<file path="src/rtl/car_pass_detector.sv">
// Gate beam front end: sync, debounce and direction decode of two beams.
// Emits qualified one-cycle entry/exit/reject events with the chosen slot.

module car_pass_debounce #(
  parameter int CYCLES = 400000
) (
  input  logic clk,
  input  logic reset,
  input  logic raw,
  output logic filt
);

  localparam int DW = $clog2(CYCLES + 1);
  localparam logic [DW-1:0] LAST = DW'(CYCLES - 1);

  logic          sync1;
  logic          sync2;
  logic [DW-1:0] cnt;

  // two-flop synchroniser for the asynchronous beam
  always_ff @(posedge clk or negedge reset) begin
    if (!reset) begin
      sync1 <= 1'b0;
      sync2 <= 1'b0;
    end else begin
      sync1 <= raw;
      sync2 <= sync1;
    end
  end

  // accept a new level only after it has been stable long enough
  always_ff @(posedge clk or negedge reset) begin
    if (!reset) begin
      cnt  <= '0;
      filt <= 1'b0;
    end else if (sync2 == filt) begin
      cnt  <= '0;
    end else if (cnt == LAST) begin
      filt <= sync2;
      cnt  <= '0;
    end else begin
      cnt  <= cnt + DW'(1);
    end
  end

endmodule

module car_pass_detector #(
  parameter int DEBOUNCE_CYCLES = 400000,
  parameter int TIMEOUT_CYCLES  = 2**26 - 1
) (
  input  logic       clk,
  input  logic       reset,
  input  logic       beam_a,
  input  logic       beam_b,
  input  logic [1:0] slot_sel,
  input  logic [3:0] occupancy,
  output logic       entry_pulse,
  output logic       exit_pulse,
  output logic       reject_pulse,
  output logic [1:0] event_slot,
  output logic       busy
);

  localparam int TW = $clog2(TIMEOUT_CYCLES + 1);
  localparam logic [TW-1:0] TO_LAST = TW'(TIMEOUT_CYCLES - 1);

  typedef enum logic [2:0] {
    IDLE,
    E1,
    E2,
    E3,
    X1,
    X2,
    X3
  } state_t;

  logic          fa;
  logic          fb;
  logic [1:0]    fab;
  state_t        state;
  state_t        state_nx;
  logic [TW-1:0] tcnt;
  logic          armed;
  logic          armed_nx;
  logic          done_entry;
  logic          done_exit;
  logic          occ_bit;
  logic          entry_d;
  logic          exit_d;
  logic          reject_d;
  logic [1:0]    slot_d;

  car_pass_debounce #(
    .CYCLES(DEBOUNCE_CYCLES)
  ) u_db_a (
    .clk  (clk),
    .reset(reset),
    .raw  (beam_a),
    .filt (fa)
  );

  car_pass_debounce #(
    .CYCLES(DEBOUNCE_CYCLES)
  ) u_db_b (
    .clk  (clk),
    .reset(reset),
    .raw  (beam_b),
    .filt (fb)
  );

  assign fab     = {fa, fb};
  assign occ_bit = occupancy[slot_sel];

  // passage state, re-arm flag and stuck-passage timer
  always_ff @(posedge clk or negedge reset) begin
    if (!reset) begin
      state <= IDLE;
      armed <= 1'b1;
      tcnt  <= '0;
    end else begin
      state <= state_nx;
      armed <= armed_nx;
      if (state_nx != state)
        tcnt <= '0;
      else if (state != IDLE)
        tcnt <= tcnt + TW'(1);
    end
  end

  // sequence decode; a timeout forces IDLE and waits for clear beams
  always_comb begin
    state_nx   = state;
    armed_nx   = armed;
    done_entry = 1'b0;
    done_exit  = 1'b0;
    if (state != IDLE && tcnt == TO_LAST) begin
      state_nx = IDLE;
      armed_nx = 1'b0;
    end else begin
      case (state)
        IDLE: begin
          if (!armed) begin
            if (fab == 2'b00)
              armed_nx = 1'b1;
          end else if (fab == 2'b10) begin
            state_nx = E1;
          end else if (fab == 2'b01) begin
            state_nx = X1;
          end
        end
        E1: begin
          if (fab == 2'b11)
            state_nx = E2;
          else if (fab == 2'b00)
            state_nx = IDLE;
        end
        E2: begin
          if (fab == 2'b01)
            state_nx = E3;
          else if (fab == 2'b10)
            state_nx = E1;
          else if (fab == 2'b00)
            state_nx = IDLE;
        end
        E3: begin
          if (fab == 2'b00) begin
            state_nx   = IDLE;
            done_entry = 1'b1;
          end else if (fab == 2'b11) begin
            state_nx = E2;
          end else if (fab == 2'b10) begin
            state_nx = IDLE;
          end
        end
        X1: begin
          if (fab == 2'b11)
            state_nx = X2;
          else if (fab == 2'b00)
            state_nx = IDLE;
        end
        X2: begin
          if (fab == 2'b10)
            state_nx = X3;
          else if (fab == 2'b01)
            state_nx = X1;
          else if (fab == 2'b00)
            state_nx = IDLE;
        end
        X3: begin
          if (fab == 2'b00) begin
            state_nx  = IDLE;
            done_exit = 1'b1;
          end else if (fab == 2'b11) begin
            state_nx = X2;
          end else if (fab == 2'b01) begin
            state_nx = IDLE;
          end
        end
        default: state_nx = IDLE;
      endcase
    end
  end

  // qualify a completed passage against slot occupancy
  always_comb begin
    entry_d  = 1'b0;
    exit_d   = 1'b0;
    reject_d = 1'b0;
    slot_d   = event_slot;
    unique case (1'b1)
      done_entry: begin
        entry_d  = ~occ_bit;
        reject_d = occ_bit;
        slot_d   = slot_sel;
      end
      done_exit: begin
        exit_d   = occ_bit;
        reject_d = ~occ_bit;
        slot_d   = slot_sel;
      end
      default: ;
    endcase
  end

  // registered event outputs and busy flag
  always_ff @(posedge clk or negedge reset) begin
    if (!reset) begin
      entry_pulse  <= 1'b0;
      exit_pulse   <= 1'b0;
      reject_pulse <= 1'b0;
      event_slot   <= 2'd0;
      busy         <= 1'b0;
    end else begin
      entry_pulse  <= entry_d;
      exit_pulse   <= exit_d;
      reject_pulse <= reject_d;
      event_slot   <= slot_d;
      busy         <= (state_nx != IDLE);
    end
  end

endmodule

</file>
<file path="config.mk">
export PLATFORM = asap7
export DESIGN_NAME = car_pass_detector
export DESIGN_NICKNAME = d
export VERILOG_FILES = /design/src/rtl/car_pass_detector.sv
export SDC_FILE = /design/constraint.sdc
export NUM_CORES = 1
export LEC_CHECK = 0
export BUFFER_PORTS_ARGS = -buffer_cell BUFx2_ASAP7_75t_R
export CAP_MARGIN = 20
export CORE_MARGIN = 1.2
export CORE_UTILIZATION = 60
export CORNER = TC
export CTS_CLUSTER_SIZE = 28
export DETAILED_ROUTE_END_ITERATION = 6
export PLACE_DENSITY_LB_ADDON = 0.25
export SETUP_SLACK_MARGIN = 50.0
export SYNTH_ARGS = -nofsm -noshare
export SYNTH_HDL_FRONTEND = slang
export SYNTH_SLANG_ARGS = --single-unit
</file>
<file path="constraint.sdc">
# times in ps, capacitances in fF
create_clock -name clk -period 545 [get_ports clk]
set_input_delay 0 -clock clk [delete_from_list [all_inputs] [get_ports clk]]
set_output_delay 0 -clock clk [all_outputs]
set_load 5 [all_outputs]
</file>
== Word level (Yosys, flattened, before mapping) ==
Cells that the tools add are included.

* $lt $le $gt $ge: 1
* Bitwise operators: 3
* Div/mod/pow operators: 0
* Mux-type cells: 37
* Shifts and indexed selects: 0
* Add/sub/neg operators: 3
* Reductions and logical operators: 10
* Eq/ne operators: 15
* $mul: 0

{| class="wikitable"
|+ Operator list
! operator !! number
|-
| 19-bit 2-to-1 mux || 4
|-
| 26-bit 2-to-1 mux || 2
|-
| 3-bit 2-to-1 mux || 17
|-
| 19-bit by 1-bit adder with 19-bit output (second input constant) || 2
|-
| 19-bit == test (second input constant) || 2
|-
| 26-bit by 1-bit adder with 26-bit output (second input constant) || 1
|-
| 26-bit == test (second input constant) || 1
|-
| 3-bit one-hot mux with 7 select lines || 1
|-
| 1-bit 2-to-1 mux || 11
|-
| 3-bit == test (second input constant) || 3
|-
| 3-bit by 2-bit == test with 1-bit output (second input constant) || 2
|-
| 3-bit nonzero test || 2
|-
| 2-bit == test (second input constant) || 2
|-
| 2-bit AND reduction || 2
|-
| 2-bit nonzero test || 2
|-
| 3-bit by 1-bit == test with 1-bit output (second input constant) || 1
|-
| 3-bit zero test || 1
|-
| 2-bit by 3-bit less-than comparator with 1-bit output (second input constant) || 1
|-
| 3-bit inequality test || 1
|-
| 1-bit inverter || 3
|-
| 1-bit binary-select mux with 2-bit select || 1
|-
| 1-bit == test || 2
|-
| 2-bit by 1-bit == test with 1-bit output (second input constant) || 1
|-
| 2-bit zero test || 1
|-
| 3 further kinds || 3
|}

* Input port bits: 10
* Output and inout port bits: 6
* Register bits after elaboration: 80
* Word-level logic and storage cells: 85
* Latch bits: 0
* Bits in read-only memories: 0
* RAM bits: 0
* Memories: 0

== Longest topological paths before layout ==
Gate-level depths: netlist of the first run.

* Word-level depth: 8
* Gate-level depth with buffers: 9
* Mapped depth without buffers: 6

== Cells and area by module ==
From an unflattened synthesis of the first run, not the netlist that was laid out.

* Cells, all modules: 414
* Area total of the unflattened synthesis: 64.035 um2

{| class="wikitable"
|+ By module, submodules not included
! module !! area each (um2) !! seq. area each (um2) !! cells each !! times used
|-
| car_pass_debounce || 16.752 || 8.340 || 105 || 2
|-
| car_pass_detector || 30.531 || 13.647 || 204 || 1
|}

== Worst setup path after synthesis of the first run ==
Ideal clock, no wire load.

* Path type: reg-to-reg
* From: reg u_db_a.cnt[0]
* To: reg u_db_a.cnt[18]
* Buffers on the path: 1
* Arrival: 350.1 ps
* Slack: 176.4 ps
* Setup time: 18.5 ps
* Required time: 526.5 ps
* Period minus slack after synthesis: 368.6 ps
* Cell stages (with the launch flop): 8
* Cells stage by stage: DFFASRHQNx1 OR4x1 BUFx3 OR4x1 OR4x1 OR5x1 XOR2x2 AND2x4

* Word-level cells in the longest chain between the ends: 3
* Elaborated cells between the ends (all ways): 4
* Classes of those cells: add/sub (1); eq/ne (1); mux (2)

{| class="wikitable"
|+ RTL lines
! what !! RTL line !! RTL
|-
| from (decl) || 18 || <nowiki>logic [DW-1:0] cnt;</nowiki>
|-
| from (signal assigned) || 42 || <nowiki>cnt <= cnt + DW'(1);</nowiki>
|-
| 19-bit by 1-bit adder with 19-bit output / 19-bit == test (equally long branches) || 42, 38 ||
|-
| 19-bit 2-to-1 mux (*) || 38 || <nowiki>end else if (cnt == LAST) begin</nowiki>
|-
| 19-bit 2-to-1 mux (*) || 36 || <nowiki>end else if (sync2 == filt) begin</nowiki>
|}

Mark *: on every way between the ends. The rest lies on a longest branch, timed or not.
A chain may end at the register's enable or synchronous reset.

== Final worst setup path of the first run ==
* From: reg state[0]
* To: reg tcnt[21]

* Word-level cells in the longest chain between the ends: 7
* Elaborated cells between the ends (all ways): 30
* Classes of those cells: eq/ne (7); mux (19); reduce/logical (4)

{| class="wikitable"
|+ RTL lines
! what !! RTL line !! RTL
|-
| from (decl) || 81 || <nowiki>state_t state;</nowiki>
|-
| from (signal assigned) || 122 || <nowiki>state <= state_nx;</nowiki>
|-
| 3-bit 2-to-1 mux (on tied branches) (3 in series) || -- ||
|-
| 3-bit one-hot mux with 7 select lines || 141 || <nowiki>case (state)</nowiki>
|-
| 3-bit 2-to-1 mux (*) || 137 || <nowiki>if (state != IDLE && tcnt == TO_LAST) begin</nowiki>
|-
| named net state_nx[0] || 82 || <nowiki>state_t state_nx;</nowiki>
|-
| 3-bit inequality test (*) || 124 || <nowiki>if (state_nx != state)</nowiki>
|-
| 26-bit 2-to-1 mux / 2-bit nonzero test (equally long branches) || -- ||
|-
| to (signal assigned) || 127 || <nowiki>tcnt <= tcnt + TW'(1);</nowiki>
|-
| to (decl) || 83 || <nowiki>logic [TW-1:0] tcnt;</nowiki>
|}

The timed path passes the listed nets; every way through them passes the cells marked *.

==> results of run 1 <==
synth_stat cells (all sizes together):
cell,number,area [um2]
BUF,14,1.15
AOI21,2,0.233
NAND2,34,2.97
OAI22,1,0.146
AND2,15,1.37
OR4,17,1.74
AO32,2,0.233
OA21,6,0.612
TIEHI,1,0.0437
AO21,6,0.525
OR5,6,0.700
OAI21,16,1.87
AND4,17,1.74
AND3,50,4.37
INV,28,1.22
NOR3,1,0.160
NOR2,6,0.525
OA211,3,0.350
OR3,28,2.45
AOI211,1,0.175
OA31,2,0.437
XOR2,19,3.05
DFFASRHQN,80,30.3
OR2,18,1.57
XNOR2,5,0.816
AND5,1,0.117
cells by family (layout without fill, tap and decap cells):
| group | count (synthesis) | after routing |
|---|---|---|
| other | 1 | 80 |
| xor gates and xnor gates | 24 | 24 |
| buffers and inverters | 42 | 84 |
| DFF | 80 | 80 |
| AOI/OAI and AO/OA | 39 | 39 |
| and+or+nand+nor | 193 | 193 |
flip-flops by register name, summed over array words and instances (netlist names):
register	cells
busy	1
tcnt	26
u_db_b.sync1	1
entry_pulse	1
event_slot	2
u_db_b.filt	1
exit_pulse	1
u_db_a.cnt	19
u_db_b.sync2	1
state	3
u_db_b.cnt	19
u_db_a.filt	1
armed	1
u_db_a.sync2	1
u_db_a.sync1	1
reject_pulse	1
metal layers:
| metal | global-route usage (%) | part of all wire [%] |
|---|---|---|
| M7 | 0 | 0 |
| M5 | 2.08 | 1.8 |
| M4 | 1.80 | 7.4 |
| M3 | 17.2 | 54 |
| M6 | 0 | 0 |
| M2 | 18.0 | 36 |
worst min-delay path: cells and delay by family:
kind / cells / cell delay, ps
buffers and inverters: 6 / 98
power breakdown:
group	switching [mW]	internal [mW]
Combinational	0.0112	0.00623
Sequential	0.00166	0.0984
Clock	0.0569	0.0381
Total	0.0698	0.143
layout by cell type (no fill, tap or decap), drive strengths merged:
master,synthesis,layout
NOR3,1,1
NOR2,6,6
OA211,3,3
TIEHI,1,80
AOI211,1,1
OA21,6,6
XNOR2,5,5
AO21,6,6
BUF,14,54
AOI21,2,2
DFFASRHQN,80,80
AND3,50,50
NAND2,34,34
AND5,1,1
OAI21,16,16
OR5,6,6
OR3,28,28
OAI22,1,1
INV,28,30
OR4,17,17
AND2,15,15
XOR2,19,19
OA31,2,2
AND4,17,17
AO32,2,2
OR2,18,18
worst max path at each step:
stage,to,slack (ps),depth (start not counted)
2_1_floorplan,u_db_a.cnt[18],176,7
3_3_place_gp,tcnt[17],136,6
3_5_place_dp,tcnt[10],125,6
4_1_cts,tcnt[10],121,6
5_1_grt,tcnt[10],101,6
6_report,tcnt[21],113,6
metrics by stage:
step	total power, mW	instance area (um2)	setup WS (ps)	utilization [%]	hold WS, ps
global route	0.219	67.8	101	70.9	1.70
global placement	0.118	64.6	136	67.6	5.47
floorplan	0.113	62.4	176	-	-26.7
finish	0.213	67.8	113	70.9	2.24
CTS	0.213	67.7	121	70.9	1.19
detailed placement	0.118	64.6	125	67.6	5.48
area by class of cell:
cell class | instances | area (um2)
multi-input combinational | 256 | 26.2
sequential | 80 | 30.3
timing repair buffer | 42 | 3.09
inverter | 28 | 1.22
tie | 80 | 3.50
fill | 476 | 27.8
clock inverter | 2 | 0.160
tap | 72 | 2.10
clock buffer | 12 | 1.21
what timing repair did:
action	4_1_cts	5_1_grt
endpoints found under the setup margin	0	0
hold endpoints to repair	52	1
setup buffers	0	0
hold buffers	24	1
==> metrics.csv, run 1 <==
stage;metric;value;unit
sta;Worst Tran Pin Value;203;ps
worst_setup_path;Slowest-stage cell, CP;DFFASRHQNx1;
yosys;post-synthesis compound-gate area fraction;7.77;%
worst_setup_path;crit path from;state[0];
drt;first-pass iteration count of the detailed router;4;
floorplanning;Die ar.;151;um2
sta;final hold viol count;0;
drt;wire per inst;1.63;um
clock_network;clock-pin slew on the worst setup and hold paths;38;ps
placed_design;Final GP Congestion;0.539;
pwr;maximum vdd drop;1160;uV
flow_run;Max Cap Violations;0;
worst_setup_path;worst reg2reg startpoint;state[0];
drt;DRC viols;0;
drt;drt initial violations;126;
global_route;largest net degree at the start of global routing;46;
worst_setup_path;Critical path buffers and inverters;0;
placed_design;hpwl dp;634;um
worst_setup_path;CP arrival;478;ps
drt;Routed Wire Length;932;um
drt;Vias;3872;
yosys;largest family of logic cells by synthesized area;simple AND/OR/NAND/NOR gates;
clock_network;CTS tree;built;
yosys;sequential share of the synthesized area;51.5;%
yosys;Mean Syn Cell Area;0.155;um2
worst_setup_path;Critical Path, Cell by Cell;AND3x1 -> OR5x1 -> OR3x1 -> AND2x2 -> XOR2x2 -> AND4x1;
worst_setup_path;Reg2Reg Setup Slack;113;ps
outcome;status;finished clean;
yosys;adder-cell share of the synthesized area;0;%
global_route;grt ovf;0;
sta;Tmin final;432;ps
floorplanning;Initial Util;61.7;%
pwr;Pleak;46.4;nW
yosys;Yosys cell types;30;
floorplanning;FP Rows;36;
hold_path;Hold Crit Class;input port to asynchronous set/reset pin;
sta;Slew Limit Fails;0;
placed_design;DP Cell Count;533;
worst_setup_path;WS Path Type;flip-flop to flip-flop;
layout;layout net count;507;
sta;Slew HR;36.6;%
worst_setup_path;startpoint types;flip-flop;
clock_network;CTS Buf Count;9;
sta;RSZ-0062 raised after global routing;false;
worst_setup_path;worst-path fanout max;26;
sta;Fmax;2310;MHz
yosys;post-synthesis xor/xnor area fraction;6.56;%
global_route;first-pass GRT wire length;1620;um
floorplanning;height of the die;12.3;um
drt;M2 WL;340;um
floorplanning;DIE WIDTH;12.3;um
clock_network;Clock Latency Late Sink;66;ps
clock_network;Clock Tree Root;BUFx2;
clock_network;H-tree depth;3;
yosys;Post-Synthesis Cells;379;
yosys;simple-gate area share of the yosys netlist;30.1;%
floorplanning;IO Pins;16;
clock_network;Max Buffers Root-to-Sink;2;
clock_network;cells resized by post-CTS repair;0;
drt;Antenna Nets Post-Route;0;
worst_setup_path;Largest stage delay, worst path;107;ps
placed_design;Port-buffer cells;15;
drt;M4 WL;69;um
sta;setup tns final;0;ps
layout;Area Growth Syn to Fin;15.0;%
sta;fin crit share;79.3;%
layout;layout cell share with drive strength beyond 1;24.6;%
drt;DR vias/cell;6.77;
layout;diodes inserted;0;
worst_setup_path;CP Data Required Time;591;ps
drt;routed wl M3;504;um
worst_setup_path;worst r2r path cells;6;
layout;non-filler cells, final;572;
yosys;mapped cell area;58.9;um2
worst_setup_path;family with the most delay on the worst path;simple AND/OR/NAND/NOR gates;
pwr;Power Density;3140;mW/mm2
worst_setup_path;CP Capture Type;flip-flop;
global_route;GRT Total Usage;8.02;%
sta;skew final;7.41;ps
floorplanning;Core ar.;95.5;um2
clock_network;clock sinks;80;
worst_setup_path;Worst R2R End;tcnt[21];
yosys;Synth warnings;1;
global_route;vias in the first global route;3686;
sta;Final setup viols;0;
yosys;Seq cells post-synth;80;
Power figures use the tool's default switching activity.
==> run 2, diff against run 1 <==
CORE_UTILIZATION = 56   (was 60)
clock period = 364 ps   (was 545 ps; I/O delays follow)
==> run 2 against run 1 <==
Effect of this change:
- combinational power grew 85%
- count of clock-buffer cells in the layout grew 1
- via count grew 8.9%
- non-clock buffer count grew 71
- global-route usage shrank 0.19 points
- clock power grew 62%
- worst setup slack lost 95 ps
- largest cell class unchanged
- die area grew 5.7%
- cell count grew 13%
==> metrics.csv, run 2 (same netlist as run 1, synthesis figures left out) <==
stage;metric;value;unit;change
outcome;status;finished clean;;unchanged
placed_design;hpwl dp;666;um;was 634 um
drt;M2 WL;365;um;was 340 um
clock_network;Clock Tree Root;BUFx2;;unchanged
layout;Biggest register;tcnt;;unchanged
pwr;switching power total;105;uW;was 69.8 uW
sta;Final setup viols;0;;unchanged
worst_setup_path;worst-path fanout max;9;;was 26
floorplanning;height of the die;12.7;um;was 12.3 um
drt;DRC viols;0;;unchanged
floorplanning;Core ar.;102;um2;was 95.5 um2
layout;Seq. cell area;30.3;um2;unchanged
clock_network;Clock Latency Late Sink;66;ps;about the same
clock_network;clock sinks;80;;unchanged
worst_setup_path;worst reg2reg startpoint;tcnt[19];;was state[0]
floorplanning;Initial Util;57.8;%;was 61.7%
placed_design;DP Cell Count;560;;was 533
pwr;Net Sw Frac;31.4;%;was 32.8%
hold_path;worst hold path depth;6;;
worst_setup_path;startpoint types;flip-flop;;unchanged
drt;DR vias/cell;6.54;;was 6.77
clock_network;H-tree depth;3;;unchanged
layout;Multi-input gate area;26.2;um2;about the same
hold_path;Hold Crit Class;input port to flip-flop;;was input port to asynchronous set/reset pin
layout;Largest regs;tcnt (26), u_db_a.cnt (19), u_db_b.cnt (19);;unchanged
drt;Top Metal Used;M5;;unchanged
placed_design;Place WS;15.9;ps;was 125 ps
layout;layout net count;578;;was 507
pwr;Cell Int Power;230;uW;was 143 uW
global_route;largest net degree at the start of global routing;41;;was 46
clock_network;CTS Buf Count;9;;unchanged
worst_setup_path;Reg2Reg Setup Slack;18;ps;was 113 ps
sta;Tmin final;346;ps;was 432 ps
floorplanning;Die ar.;160;um2;was 151 um2
drt;routed wl M3;570;um;was 504 um
sta;final hold viol count;0;;unchanged
sta;fin crit share;95.1;%;was 79.3%
clock_network;Max Buffers Root-to-Sink;2;;unchanged
worst_setup_path;CP Capture Type;flip-flop;;unchanged
global_route;GRT Total Usage;7.83;%;was 8.02%
pwr;maximum vdd drop;2090;uV;was 1160 uV
drt;drt initial violations;81;;was 126
sta;Slew HR;41.8;%;was 36.6%
layout;Area Growth Syn to Fin;26.6;%;was 15.0%
worst_setup_path;CP arrival;393;ps;was 478 ps
pwr;Clock Power Share;46.1;%;was 44.7%
drt;wire per inst;1.59;um;was 1.63 um
sta;final setup margin;18.0;ps;was 113 ps
drt;Vias;4217;;was 3872
hold_path;Worst Hold Path EP;exit_pulse;;
pwr;Power Density;4500;mW/mm2;was 3140 mW/mm2
clock_network;CTS tree;built;;unchanged
drt;M4 WL;63;um;was 69 um
floorplanning;IO Pins;16;;unchanged
sta;skew final;6.86;ps;was 7.41 ps
layout;non-filler cells, final;645;;was 572
layout;FILL cells;496;;was 476
clock_network;clock-pin slew on the worst setup and hold paths;39;ps;was 38 ps
floorplanning;DIE WIDTH;12.7;um;was 12.3 um
worst_setup_path;CP Data Required Time;411;ps;was 591 ps
global_route;grt ovf;0;;unchanged
layout;number of flip-flops in the largest register;26;;unchanged
placed_design;Final GP Congestion;0.548;;was 0.539
worst_setup_path;Worst R2R End;tcnt[25];;was tcnt[21]
pwr;Reg power frac;44.3;%;was 47.1%
drt;Routed Wire Length;1030;um;was 932 um
drt;first-pass iteration count of the detailed router;4;;unchanged
sta;Worst Tran Pin Value;186;ps;was 203 ps
worst_setup_path;worst r2r path cells;7;;was 6
pwr;Pleak;61.5;nW;was 46.4 nW
worst_setup_path;WS Path Type;flip-flop to flip-flop;;unchanged
sta;RSZ-0062 raised after global routing;true;;was false
global_route;first-pass GRT wire length;1710;um;was 1620 um
floorplanning;FP Rows;37;;was 36
global_route;vias in the first global route;3884;;was 3686
sta;Fmax;2890;MHz;was 2310 MHz
pwr;Logic pwr share;9.6;%;was 8.2%
layout;commonest non-fill, non-tap cells in the layout;80 x DFFASRHQNx1, 80 x TIEHIx1, 66 x BUFx3;;was 80 x DFFASRHQNx1, 80 x TIEHIx1, 50 x AND3x1
drt;Antenna Nets Post-Route;0;;unchanged
sta;Slew Limit Fails;0;;unchanged
flow_run;Max Cap Violations;0;;unchanged
sta;setup tns final;0;ps;unchanged
hold_path;hold wc startpoint;occupancy[0];;
layout;layout cell share with drive strength beyond 1;34.2;%;was 24.6%
layout;diodes inserted;0;;unchanged
placed_design;Port-buffer cells;15;;unchanged
==> run 2: cell count changes in the layout (fill, tap and decap cells not counted), moves of 2 or more <==
cell    before  now
BUFx3        2   66
BUFx6f       0    4
BUFx10       1    3
BUFx4f       0    2
==> run 2: area by class of cell <==
class | instances | share of cell area [%]
flip-flops and latches | 80 | 40.7
multi-input cells | 256 | 35.2
clock buffers | 13 | 1.94
repair buffers | 113 | 12.8
well taps | 74 | 2.89
tie cells | 80 | 4.69
inverters | 28 | 1.64
clock inverters | 1 | 0.117
==> run 2: worst max-delay path: stages, from the launching register on <==
cell         delay [ps]
DFFASRHQNx1          68
OR4x1                45
OR5x1                51
OR3x1                38
AND2x2               27
XOR2x2               42
BUFx4f               27
AND3x1               27
==> run 2: worst max-delay path by stage <==
stage / endpoint / slack, ps / cells past startpoint / from
5_1_grt: tcnt[6] / 11 / 7 / tcnt[17]
2_1_floorplan: tcnt[19] / 7 / 8 / tcnt[9]
6_report: tcnt[25] / 18 / 7 / tcnt[19]
4_1_cts: tcnt[22] / 18 / 7 / tcnt[10]
3_3_place_gp: tcnt[4] / 24 / 7 / tcnt[17]
3_5_place_dp: tcnt[13] / 16 / 7 / state[0]
==> run 2: power by group through the flow <==
stage,combinational (mW),clock (mW),sequential [mW]
floorplan,0.0140,0,0.155
global placement,0.0235,0,0.155
detailed placement,0.0237,0,0.155
CTS,0.0308,0.155,0.149
global route,0.0344,0.162,0.148
finish,0.0323,0.154,0.148
==> run 2: timing repair <==
action | in CTS | in global routing
pin swaps | 12 | 16
gates cloned | 1 | 1
hold endpoints to repair | 47 | 1
resized for setup | 3 | 2
endpoints found under the setup margin | 39 | 37
setup buffers | 23 | 20
hold buffers | 25 | 1
==> run 2: metrics by stage <==
step	hold slack (ps)	cell area [um2]	utilization [%]	power (mW)
6_report	3.88	74.5	73.1	0.335
5_1_grt	2.58	74.5	73.1	0.345
4_1_cts	0.235	72.6	71.2	0.335
3_5_place_dp	5.51	67.1	65.8	0.178
3_3_place_gp	5.58	67.1	65.8	0.178
2_1_floorplan	-26.7	62.5	-	0.169
==> run 2: metal layers <==
metal,vias up,GRT usage [%]
M7,-,0
M6,0,0
M5,0,2.72
M4,28,1.47
M3,213,16.8
M2,2367,17.1
M1,1609,-
==> run 3, diff against run 2 <==
CORE_UTILIZATION = 30   (was 56)
==> run 3 against run 2 <==
Effect of this change:
- the run now ends with negative hold slack unresolved
- cell area is 0.18% higher
- power increased by 1.6%
- non-clock buffer count decreased by 11
- sequential share of layout area shrank 0.072 points
- cell count grew 2.9%
- flip-flop and latch count did not move
- critical path type unchanged
- largest cell class unchanged
==> metrics.csv, run 3 (same netlist as run 1, synthesis figures left out) <==
stage;metric;value;unit;change
drt;DR vias/cell;6.16;;was 6.54
pwr;switching power total;111;uW;was 105 uW
drt;M4 WL;62;um;was 63 um
sta;Final setup viols;0;;unchanged
worst_setup_path;worst-path fanout max;14;;was 9
layout;diodes inserted;0;;unchanged
clock_network;CTS tree;built;;unchanged
drt;DRC viols;0;;unchanged
worst_setup_path;CP arrival;380;ps;was 393 ps
placed_design;Port-buffer cells;15;;unchanged
worst_setup_path;CP Data Required Time;410;ps;was 411 ps
sta;RSZ-0062 raised after global routing;true;;unchanged
sta;Slew HR;53.9;%;was 41.8%
sta;Fmax;3000;MHz;was 2890 MHz
clock_network;Clock Tree Root;BUFx4;;was BUFx2
global_route;vias in the first global route;3711;;was 3884
placed_design;Place WS;18.3;ps;was 15.9 ps
drt;Routed Wire Length;1050;um;was 1030 um
clock_network;Max Buffers Root-to-Sink;2;;unchanged
outcome;violated checks;negative hold slack;;
drt;M2 WL;423;um;was 365 um
pwr;Net Sw Frac;32.5;%;was 31.4%
floorplanning;Die ar.;269;um2;was 160 um2
worst_setup_path;CP Capture Type;flip-flop;;unchanged
layout;FILL cells;913;;was 496
drt;Vias;4090;;was 4217
pwr;Power Density;4560;mW/mm2;was 4500 mW/mm2
layout;layout cell share with drive strength beyond 1;33.3;%;was 34.2%
floorplanning;DIE WIDTH;16.4;um;was 12.7 um
global_route;GRT Total Usage;4.83;%;was 7.83%
global_route;grt ovf;0;;unchanged
pwr;maximum vdd drop;1770;uV;was 2090 uV
sta;fin crit share;91.7;%;was 95.1%
drt;drt initial violations;84;;was 81
floorplanning;height of the die;16.4;um;was 12.7 um
clock_network;clock-pin slew on the worst setup and hold paths;25;ps;was 39 ps
layout;Seq. cell area;30.3;um2;unchanged
layout;Largest regs;tcnt (26), u_db_a.cnt (19), u_db_b.cnt (19);;unchanged
floorplanning;Initial Util;30.7;%;was 57.8%
placed_design;Final GP Congestion;0.528;;was 0.548
sta;Hold WS;-3.63;ps;was 3.88 ps
sta;skew final;4.70;ps;was 6.86 ps
layout;Area Growth Syn to Fin;26.8;%;was 26.6%
layout;commonest non-fill, non-tap cells in the layout;80 x DFFASRHQNx1, 80 x TIEHIx1, 59 x BUFx3;;was 80 x DFFASRHQNx1, 80 x TIEHIx1, 66 x BUFx3
layout;Multi-input gate area;26.2;um2;about the same
global_route;first-pass GRT wire length;1690;um;was 1710 um
drt;Antenna Nets Post-Route;0;;unchanged
floorplanning;IO Pins;16;;unchanged
placed_design;hpwl dp;691;um;was 666 um
floorplanning;Core ar.;192;um2;was 102 um2
flow_run;Max Cap Violations;0;;unchanged
pwr;Cell Int Power;230;uW;about the same
pwr;Reg power frac;43.8;%;was 44.3%
layout;layout net count;567;;was 578
floorplanning;FP Rows;51;;was 37
drt;routed wl M3;535;um;was 570 um
sta;final setup margin;30.1;ps;was 18.0 ps
outcome;status;finished, violations left;;was finished clean
sta;Worst Tran Pin Value;148;ps;was 186 ps
layout;number of flip-flops in the largest register;26;;unchanged
pwr;Clock Power Share;47.4;%;was 46.1%
sta;Tmin final;334;ps;was 346 ps
drt;wire per inst;1.58;um;was 1.59 um
clock_network;Clock Latency Late Sink;65;ps;was 66 ps
pwr;Pleak;60.7;nW;was 61.5 nW
worst_setup_path;WS Path Type;flip-flop to flip-flop;;unchanged
layout;Biggest register;tcnt;;unchanged
drt;Top Metal Used;M5;;unchanged
clock_network;CTS Buf Count;9;;unchanged
drt;first-pass iteration count of the detailed router;4;;unchanged
worst_setup_path;Reg2Reg Setup Slack;30;ps;was 18 ps
sta;setup tns final;0;ps;unchanged
hold_path;Hold Crit Class;input port to asynchronous set/reset pin;;was input port to flip-flop
sta;final hold viol count;7;;was 0
global_route;largest net degree at the start of global routing;66;;was 41
clock_network;H-tree depth;3;;unchanged
worst_setup_path;startpoint types;flip-flop;;unchanged
sta;Slew Limit Fails;0;;unchanged
clock_network;clock sinks;80;;unchanged
pwr;Logic pwr share;8.7;%;was 9.6%
## run 3: stage by stage
step                      power, mW  instances  hold WS [ps]  instance area (um2)  util (%)
after floorplan               0.169        458         -26.7                 62.5         -
after global routing          0.355        664         0.869                 74.7      38.9
final                         0.341        664         -3.63                 74.7      38.9
after detailed placement      0.178        591          5.62                 68.2      35.5
after global placement        0.178        591          5.39                 68.2      35.5
after CTS                     0.345        649         0.979                 73.2      38.2
## run 3: power groups by stage
stage | sequential, mW | clock, mW | combinational [mW]
after floorplan | 0.155 | 0 | 0.0140
after CTS | 0.149 | 0.166 | 0.0296
after detailed placement | 0.155 | 0 | 0.0234
after global placement | 0.155 | 0 | 0.0232
after global routing | 0.149 | 0.174 | 0.0319
final | 0.149 | 0.162 | 0.0298
## run 3: worst paths after layout
| kind | start | to | cells past startpoint |
|---|---|---|---|
| min in group clk | occupancy[0] | entry_pulse | 5 |
| max in group asynchronous | reset | armed | 5 |
| setup / recovery | tcnt[4] | tcnt[13] | 7 |
| setup reg to reg | tcnt[4] | tcnt[13] | 7 |
| hold / removal | reset | entry_pulse | 5 |
| hold reg to reg | u_db_b.sync1 | u_db_b.sync2 | 1 |
## run 3: critical path, cell delays in order, from the launching register on
cell         delay (ps)
DFFASRHQNx1          68
OR4x1                49
OR4x1                44
OR3x1                34
AND2x2               24
XOR2x2               37
BUFx6f               24
AND4x1               33
## run 3: final cells by class
class,instances,area share (%)
Sequential cell,80,40.6
Tie cell,80,4.69
Multi-Input combinational cell,256,35.1
Inverter,28,1.64
Clock buffer,12,1.80
Clock inverter,4,0.449
Tap cell,102,3.98
Timing Repair Buffer,102,11.7
## run 3: per-layer routing
metal | vias to the layer above | track usage, %
M1 | 1589 | -
M2 | 2334 | 10.3
M3 | 150 | 9.85
M4 | 17 | 1.87
M5 | 0 | 1.51
M6 | 0 | 0
M7 | - | 0
## run 3: what timing repair did
action                                 4_1_cts  5_1_grt
pin swaps                                   11       23
gates resized for setup                      0        9
gates cloned                                 0        3
setup endpoints to repair                   33       35
endpoints found under the hold margin       35        0
hold buffers                                22        0
setup buffers                               20       12
